--- config.mk ---
export PLATFORM = asap7
export DESIGN_NAME = vedic_mul_seq_ctrl
export DESIGN_NICKNAME = d
export VERILOG_FILES = /design/src/rtl/vedic_pkg.sv /design/src/rtl/vedic_16x16.sv /design/src/rtl/vedic_mul_seq_ctrl.sv
export SDC_FILE = /design/constraint.sdc
export NUM_CORES = 1
export LEC_CHECK = 0
export BUFFER_PORTS_ARGS = -buffer_cell BUFx2_ASAP7_75t_R
export CELL_PAD_IN_SITES_DETAIL_PLACEMENT = 1
export CELL_PAD_IN_SITES_GLOBAL_PLACEMENT = 2
export CORE_AREA = 1 1 28.1 28.3
export CORNER = BC
export CTS_CLUSTER_DIAMETER = 8
export CTS_CLUSTER_SIZE = 40
export DETAILED_ROUTE_END_ITERATION = 8
export DIE_AREA = 0 0 29.1 29.3
export PLACE_DENSITY = 0.95
export SLEW_MARGIN = 40
export SYNTH_ARGS = -nofsm -noshare
export SYNTH_HDL_FRONTEND = slang
export SYNTH_SLANG_ARGS = --single-unit
--- constraint.sdc ---
# times in ps, capacitances in fF
create_clock -name clk -period 2370 [get_ports clk]
set_input_delay 0 -clock clk [delete_from_list [all_inputs] [get_ports clk]]
set_output_delay 0 -clock clk [all_outputs]
set_load 3 [all_outputs]
--- src/rtl/vedic_pkg.sv ---
// Shared widths and FSM state type for the sequential Vedic multiplier.
package vedic_pkg;

  localparam int unsigned HALF_W = 16;
  localparam int unsigned FULL_W = 2 * HALF_W;
  localparam int unsigned PROD_W = 2 * FULL_W;

  typedef enum logic [2:0] {
    ST_IDLE = 3'd0,
    ST_MUL0 = 3'd1,
    ST_MUL1 = 3'd2,
    ST_MUL2 = 3'd3,
    ST_MUL3 = 3'd4,
    ST_DONE = 3'd5
  } state_t;

endpackage

--- src/rtl/vedic_16x16.sv ---
// Combinational 16x16 Urdhva-Tiryakbhyam multiplier built recursively
// from 2x2 cells: each level forms four half products and recombines them.
module vedic_16x16
  import vedic_pkg::*;
(
  input  logic [HALF_W-1:0]   i_x,
  input  logic [HALF_W-1:0]   i_y,
  output logic [2*HALF_W-1:0] o_p
);

  function automatic logic [3:0] vm2(input logic [1:0] x, input logic [1:0] y);
    logic q0, q1, q2, q3, s1, c1, s2, c2;
    q0 = x[0] & y[0];
    q1 = x[1] & y[0];
    q2 = x[0] & y[1];
    q3 = x[1] & y[1];
    s1 = q1 ^ q2;
    c1 = q1 & q2;
    s2 = q3 ^ c1;
    c2 = q3 & c1;
    return {c2, s2, s1, q0};
  endfunction

  // {hh,ll} is exact because ll never reaches 2^(2k); cross terms go in at shift k.
  function automatic logic [7:0] vm4(input logic [3:0] x, input logic [3:0] y);
    logic [3:0] ll, lh, hl, hh;
    ll = vm2(x[1:0], y[1:0]);
    lh = vm2(x[1:0], y[3:2]);
    hl = vm2(x[3:2], y[1:0]);
    hh = vm2(x[3:2], y[3:2]);
    return {hh, ll} + {2'b0, lh, 2'b0} + {2'b0, hl, 2'b0};
  endfunction

  function automatic logic [15:0] vm8(input logic [7:0] x, input logic [7:0] y);
    logic [7:0] ll, lh, hl, hh;
    ll = vm4(x[3:0], y[3:0]);
    lh = vm4(x[3:0], y[7:4]);
    hl = vm4(x[7:4], y[3:0]);
    hh = vm4(x[7:4], y[7:4]);
    return {hh, ll} + {4'b0, lh, 4'b0} + {4'b0, hl, 4'b0};
  endfunction

  logic [15:0] w_ll, w_lh, w_hl, w_hh;

  always_comb begin
    w_ll = vm8(i_x[7:0],  i_y[7:0]);
    w_lh = vm8(i_x[7:0],  i_y[15:8]);
    w_hl = vm8(i_x[15:8], i_y[7:0]);
    w_hh = vm8(i_x[15:8], i_y[15:8]);
    o_p  = {w_hh, w_ll} + {8'b0, w_lh, 8'b0} + {8'b0, w_hl, 8'b0};
  end

endmodule

--- src/rtl/vedic_mul_seq_ctrl.sv ---
// 32x32 unsigned multiplier that time-shares one 16x16 Vedic core over
// four cycles, with valid/ready handshakes on both sides and abort.
module vedic_mul_seq_ctrl
  import vedic_pkg::*;
#(
  parameter int unsigned HALF_W = 16
) (
  input  logic              clk,
  input  logic              rst_n,
  input  logic              in_valid,
  output logic              in_ready,
  input  logic [FULL_W-1:0] a,
  input  logic [FULL_W-1:0] b,
  input  logic              abort,
  output logic              out_valid,
  input  logic              out_ready,
  output logic [PROD_W-1:0] c,
  output logic              busy
);

  state_t              r_state;
  logic [FULL_W-1:0]   r_a;
  logic [FULL_W-1:0]   r_b;
  logic [PROD_W-1:0]   r_acc;

  logic [HALF_W-1:0]   w_ha;
  logic [HALF_W-1:0]   w_hb;
  logic [2*HALF_W-1:0] w_pp;
  logic [PROD_W-1:0]   w_pp_sh;
  state_t              w_mul_next;

  // Half-select muxes: MUL2/MUL3 use a's upper half, MUL1/MUL3 use b's upper half.
  always_comb begin
    w_ha = r_a[HALF_W-1:0];
    w_hb = r_b[HALF_W-1:0];
    if (r_state == ST_MUL2 || r_state == ST_MUL3) w_ha = r_a[FULL_W-1:HALF_W];
    if (r_state == ST_MUL1 || r_state == ST_MUL3) w_hb = r_b[FULL_W-1:HALF_W];
  end

  vedic_16x16 u_core (
    .i_x (w_ha),
    .i_y (w_hb),
    .o_p (w_pp)
  );

  always_comb begin
    w_pp_sh    = '0;
    w_mul_next = ST_IDLE;
    case (r_state)
      ST_MUL0: begin
        w_pp_sh    = PROD_W'(w_pp);
        w_mul_next = ST_MUL1;
      end
      ST_MUL1: begin
        w_pp_sh    = PROD_W'(w_pp) << HALF_W;
        w_mul_next = ST_MUL2;
      end
      ST_MUL2: begin
        w_pp_sh    = PROD_W'(w_pp) << HALF_W;
        w_mul_next = ST_MUL3;
      end
      ST_MUL3: begin
        w_pp_sh    = PROD_W'(w_pp) << FULL_W;
        w_mul_next = ST_DONE;
      end
      default: begin
        w_pp_sh    = '0;
        w_mul_next = ST_IDLE;
      end
    endcase
  end

  always_ff @(posedge clk or negedge rst_n) begin
    if (!rst_n) begin
      r_state <= ST_IDLE;
      r_a     <= '0;
      r_b     <= '0;
      r_acc   <= '0;
    end else begin
      case (r_state)
        ST_IDLE: begin
          // abort outranks in_valid so nothing is accepted in an abort cycle
          if (!abort && in_valid) begin
            r_a     <= a;
            r_b     <= b;
            r_acc   <= '0;
            r_state <= ST_MUL0;
          end
        end
        ST_MUL0, ST_MUL1, ST_MUL2, ST_MUL3: begin
          if (abort) begin
            r_acc   <= '0;
            r_state <= ST_IDLE;
          end else begin
            r_acc   <= r_acc + w_pp_sh;
            r_state <= w_mul_next;
          end
        end
        ST_DONE: begin
          if (abort || out_ready) r_state <= ST_IDLE;
        end
        default: r_state <= ST_IDLE;
      endcase
    end
  end

  // Outputs decode registered state only, keeping in_valid/out_ready off the path to c.
  always_comb begin
    in_ready  = (r_state == ST_IDLE);
    busy      = (r_state != ST_IDLE);
    out_valid = (r_state == ST_DONE);
    c         = (r_state == ST_DONE) ? r_acc : '0;
  end

endmodule

==> flow_metrics.py, run 1 <==
metrics = {
    "place": {
        "routabilityCongestion": 0.638,
        "dp_hpwl_um": 7230,
        "portBuffers": 135,
    },
    "grt": {
        "grt_pass1_wl_um": 15600,
        "grt_max_degree": 73,
        "grt_pass1_vias": 26800,
        "grt_use_total_pct": 14.5,
        "grt.overflow.total": 0,
    },
    "clock_tree": {
        "clkSlewWorstSetupHoldPaths_ps": 11,
        "clock_path_buffers": 2,
        "cts.sinks": 131,
        "post-cts-setup-buffers": 0,
        "cts_hold_buffers": 389,
        "tritoncts": "built",
        "cts_made_buffers": 17,
        "cts-root-buf": "BUFx8",
        "htreeDepth": 4,
        "clock_latency_ps": 67,
    },
    "worst_setup_path": {
        "crit_top_cell": "MAJx2",
        "worstPathArrival_ps": 1468,
        "worstRegToRegCells": 41,
        "regToRegSetupSlack_ps": 946,
        "r2r_start": "r_state[0]",
        "worst_setup_path_end_kind": "flip-flop",
        "crit_path_max_fanout": 31,
        "start_kind": "flip-flop",
        "critPathMaxStageDelay_ps": 109,
        "r2r_end": "r_acc[43]",
        "criticalPathCategory": "reg -> reg",
        "slowest_stage": "DFFASRHQNx1",
        "required_ps": 2415,
    },
    "floorplanning": {
        "die_h_um": 29.3,
        "core_um2": 730,
        "die_x_um": 29.1,
        "rows": 100,
        "dieArea_um2": 853,
        "start_util_pct": 44.8,
        "io_pins": 136,
    },
    "final_layout": {
        "nNetsFinal": 3468,
        "final_cell_mix": "527 x BUFx2, 232 x XNOR2x2, 219 x AO21x1",
        "n_antenna_cell": 0,
        "layout-area-overhead-vs-synth_pct": 15.9,
        "drive_above_1_share_pct": 46.9,
        "layout.cells.most_common": "BUFx2",
    },
    "sta": {
        "clock-skew-final_ps": 9.99,
        "setup_viol": 0,
        "hold_violations": 0,
        "worst_pin_slew_ps": 203,
        "rsz0062_at_grt": "false",
        "fin_crit_sh_pct": 60.1,
        "min_period_ps": 1424,
        "hold_ws_ps": 4.80,
        "slew_viol_final": 0,
        "fin_setup_tns_ps": 0,
        "fmax_ghz": 0.702,
        "max_slew_margin_pct": 36.7,
    },
    "synthesis": {
        "ys_types": 47,
        "synthFlopType": "DFFASRHQNx1",
        "synth_seq_cells": 131,
        "yosys-top-cells-area": "DFFASRHQNx1 15%, XNOR2x2 11%, FAx1 8.3%",
        "synthCells": 2717,
        "async_flop_share_pct": 100,
        "yosysTopAreaCell": "DFFASRHQNx1",
        "netlist.area_leader.share_pct": 15.2,
        "ys_seq_area_share_pct": 15.2,
        "syn_area_um2": 328,
        "avgSynthCellArea_um2": 0.121,
        "ys_warn_count": 1,
    },
    "route": {
        "drc": 0,
        "postRouteAntennaNets": 0,
        "drtPass1Iterations": 5,
        "drt-wirelength-per-cell_um": 2.99,
        "drtIter0Drc": 720,
        "routed_via_density": 8.15,
        "wl_um": 10600,
        "via_count": 28800,
    },
    "run": {
        "cap_violations": 0,
    },
    "worst_hold_path": {
        "hp-class": "in -> async",
    },
    "outcome": {
        "status": "finished, final reports clean",
    },
}
## how the worst max path moves through the flow
stage / startpoint / to / cells past startpoint
2_1_floorplan: r_state[2] / r_acc[60] / 44
3_3_place_gp: r_state[0] / r_acc[60] / 39
3_5_place_dp: r_state[0] / r_acc[60] / 40
4_1_cts: r_state[0] / r_acc[60] / 40
5_1_grt: r_state[0] / r_acc[43] / 41
6_report: r_state[0] / r_acc[43] / 41
## through the flow
stage | instance area, µm² | setup WS, ps | std cells | utilization, %
6_report | 380 | 946 | 3529 | 52.0
5_1_grt | 380 | 919 | 3529 | 52.0
4_1_cts | 378 | 965 | 3517 | 51.8
3_5_place_dp | 342 | 974 | 3096 | 46.8
3_3_place_gp | 339 | 1001 | 3075 | 46.4
2_1_floorplan | 333 | 1190 | 2847 | -
## area by class of cell
class,instances,area (µm²)
fill,5268,351
multi-input combinational,2201,256
sequential,131,49.7
timing repair buffer,565,43.7
inverter,218,9.54
tap,251,7.32
tie,131,5.73
clock buffer,19,5.61
clock inverter,13,2.45
## logic make-up (layout without fill, tap and decap cells)
family                   count (synthesis)  in the layout  synth area share, %
buffers and inverters                  384            815                 6.76
other                                    1            131               0.0134
AND/OR/NAND/NOR                        970            970                 26.6
flip-flops                             131            131                 15.2
adder cells (fa/ha/maj)                246            246                 12.8
AO/OA/AOI/OAI                          679            679                 23.6
XOR/XNOR                               306            306                 15.0
## Yosys cell counts (all sizes together), types with 6 or more instances
cell	number
AND2	166
AND3	134
AND4	40
AND5	8
AO21	221
AO211	8
AO22	11
AO221	22
AOI21	49
AOI211	15
AOI22	22
BUF	166
DFFASRHQN	131
FA	134
INV	218
MAJ	112
NAND2	195
NAND3	8
NOR2	196
NOR3	6
OA21	134
OA211	74
OA22	9
OA31	9
OA33	9
OAI21	56
OAI22	23
OR2	101
OR3	85
OR4	25
OR5	6
XNOR2	234
XOR2	72
## registers in the layout (all words and copies together) (netlist names)
register and cells:
r_a 32, r_state 3, r_acc 64, r_b 32
## metal layers
layer / part of all wire (%) / wire, µm / track usage (%)
M7: 0 / 0 / 0
M5: 3.4 / 364 / 3.68
M4: 10 / 1070 / 2.72
M6: 0.057 / 6 / 0
M3: 54 / 5710 / 33.1
M2: 32 / 3400 / 30.6
## worst max-delay path: cells and delay by family, from the launching register on
kind / cells / cell delay (ps)
AO/OA/AOI/OAI: 12 / 439
adder cells (fa/ha/maj): 11 / 366
buffers and inverters: 3 / 46
XOR/XNOR: 5 / 148
flip-flops: 1 / 109
AND/OR/NAND/NOR: 10 / 270
Power of run 1 is not shown: default switching activity piles up to over one toggle a cycle in this logic, so the estimate is an artifact.
==> run 2: changes to the inputs <==
Settings changed: CORE_AREA 1 1 28.1 28.3 to 1 1 30.9 31.1, DIE_AREA 0 0 29.1 29.3 to 0 0 31.9 32.1, PLACE_DENSITY 0.95 to 0.91.
Clock period 2370 ps to 1190 ps, I/O delays scaled along.
==> flow_metrics.py, run 2 (synthesis results as in run 1) <==
metrics = {
    "outcome": {
        "status": "finished, final reports clean",
    },
    "final_layout": {
        "reg.largest.list": "r_acc (64), r_a (32), r_b (32)",
        "layout-area-overhead-vs-synth_pct": 20.0,
        "num-fill-cells": 6031,
        "drive_above_1_share_pct": 49.6,
        "n_antenna_cell": 0,
        "layout.cells.most_common": "BUFx2",
        "final_cell_mix": "634 x BUFx2, 232 x XNOR2x2, 219 x AO21x1",
        "nNetsFinal": 3635,
        "largest_reg_flops": 64,
        "regMostFlops": "r_acc",
        "stdcell_count": 3723,
    },
    "sta": {
        "rsz0062_at_grt": "false",
        "clock-skew-final_ps": 23.7,
        "worst_pin_slew_ps": 219,
        "slew_viol_final": 0,
        "hold_violations": 0,
        "max_slew_margin_pct": 31.7,
        "min_period_ps": 1159,
        "fin_crit_sh_pct": 97.4,
        "setup_viol": 0,
        "fin_setup_tns_ps": 0,
        "fmax_ghz": 0.863,
    },
    "worst_setup_path": {
        "crit_path_max_fanout": 24,
        "crit_top_cell": "MAJx2",
        "critPathMaxStageDelay_ps": 81,
        "criticalPathCategory": "reg -> reg",
        "start_kind": "flip-flop",
        "worstPathArrival_ps": 1206,
        "slowest_stage": "FAx1",
        "required_ps": 1237,
        "worst_setup_path_end_kind": "flip-flop",
    },
    "clock_tree": {
        "htreeDepth": 4,
        "tritoncts": "built",
        "cts-root-buf": "BUFx8",
        "clock_latency_ps": 79,
        "cts.sinks": 131,
        "clock_path_buffers": 2,
        "clkSlewWorstSetupHoldPaths_ps": 14,
        "cts_made_buffers": 17,
    },
    "floorplanning": {
        "die_x_um": 31.9,
        "dieArea_mm2": 0.00102,
        "die_h_um": 32.1,
        "io_pins": 136,
        "rows": 111,
        "start_util_pct": 36.6,
        "core_um2": 895,
    },
    "grt": {
        "grt_max_degree": 76,
        "grt.overflow.total": 0,
        "grt_pass1_wl_um": 16000,
        "grt_use_total_pct": 12.6,
        "grt_pass1_vias": 27300,
    },
    "route": {
        "drt-m2-wl_um": 3620,
        "drtPass1Iterations": 4,
        "via_count": 29200,
        "routed_via_density": 7.85,
        "highest_layer": "M6",
        "drc": 0,
        "drtIter0Drc": 755,
        "wl_m3_um": 5840,
        "wl_m4_um": 1040,
        "drt-wirelength-per-cell_um": 2.92,
        "postRouteAntennaNets": 0,
        "wl_um": 10900,
    },
    "place": {
        "place_inst": 3164,
        "routabilityCongestion": 0.618,
        "dp_hpwl_um": 7130,
        "portBuffers": 135,
    },
    "worst_hold_path": {
        "hp-class": "in -> async",
    },
    "run": {
        "cap_violations": 0,
    },
}
==> run 2: changes by cell type in the layout (fill, tap and decap cells not counted), sizes merged <==
cell / previous run / this run
INV: 226 / 228
CKINVDC: 5 / 2
BUF: 584 / 752
==> run 2: stage by stage <==
stage / area (µm²) / hold WS (ps) / setup WS, ps / utilization, %
6_report: 393 / 8.81 / 31.2 / 43.9
5_1_grt: 393 / 9.20 / 2.37 / 43.9
4_1_cts: 390 / 0.0967 / -1.66 / 43.5
3_5_place_dp: 345 / 14.9 / -14.4 / 38.6
3_3_place_gp: 345 / 14.7 / -0.963 / 38.6
2_1_floorplan: 333 / -16.9 / 10.1 / -
==> run 2: layout make-up <==
cell class | instances | area (µm²) | share of cell area (%)
well taps | 278 | 8.11 | 2.06
repair buffers | 732 | 56.6 | 14.4
clock buffers | 20 | 5.85 | 1.49
tie cells | 131 | 5.73 | 1.46
clock inverters | 12 | 1.56 | 0.397
multi-input cells | 2201 | 256 | 65.1
inverters | 218 | 9.54 | 2.43
flip-flops and latches | 131 | 49.7 | 12.6
==> run 2: routing by layer <==
metal | up-vias | global-route usage (%)
M1 | 10300 | -
M2 | 16600 | 26.5
M3 | 2052 | 28.3
M4 | 280 | 2.69
M5 | 4 | 3.54
M6 | 0 | 0
M7 | - | 0
==> run 2: path summary, 6_finish.rpt <==
check,slack [ps],depth (start not counted),to,start
worst max-delay path,31,36,r_acc[53],r_state[2]
worst min-delay path,9,8,r_b[28],rst_n
min in group clk,10,6,r_acc[5],in_valid
max in group asynchronous,1090,9,r_acc[23],rst_n
worst min register to register,49,1,r_acc[59],r_acc[59]
worst max register to register,31,36,r_acc[53],r_state[2]
==> run 2: timing repair <==
| action | in CTS | in global routing |
|---|---|---|
| cloned | 0 | 0 |
| pin swaps | 5 | 6 |
| hold endpoints to repair | 149 | 3 |
| setup buffers | 7 | 11 |
| resized for setup | 0 | 4 |
| hold buffers | 498 | 1 |
| setup endpoints to repair | 25 | 22 |
==> run 2: worst max-delay path, delay by kind of cell, from the launching register on <==
family,cells,cell delay [ps]
fa+ha+maj,9,369
simple gates,11,262
compound gates,10,257
xor+xnor,3,85
buf+inv,3,66
flops,1,60
Power of run 2 is left out for the same reason.
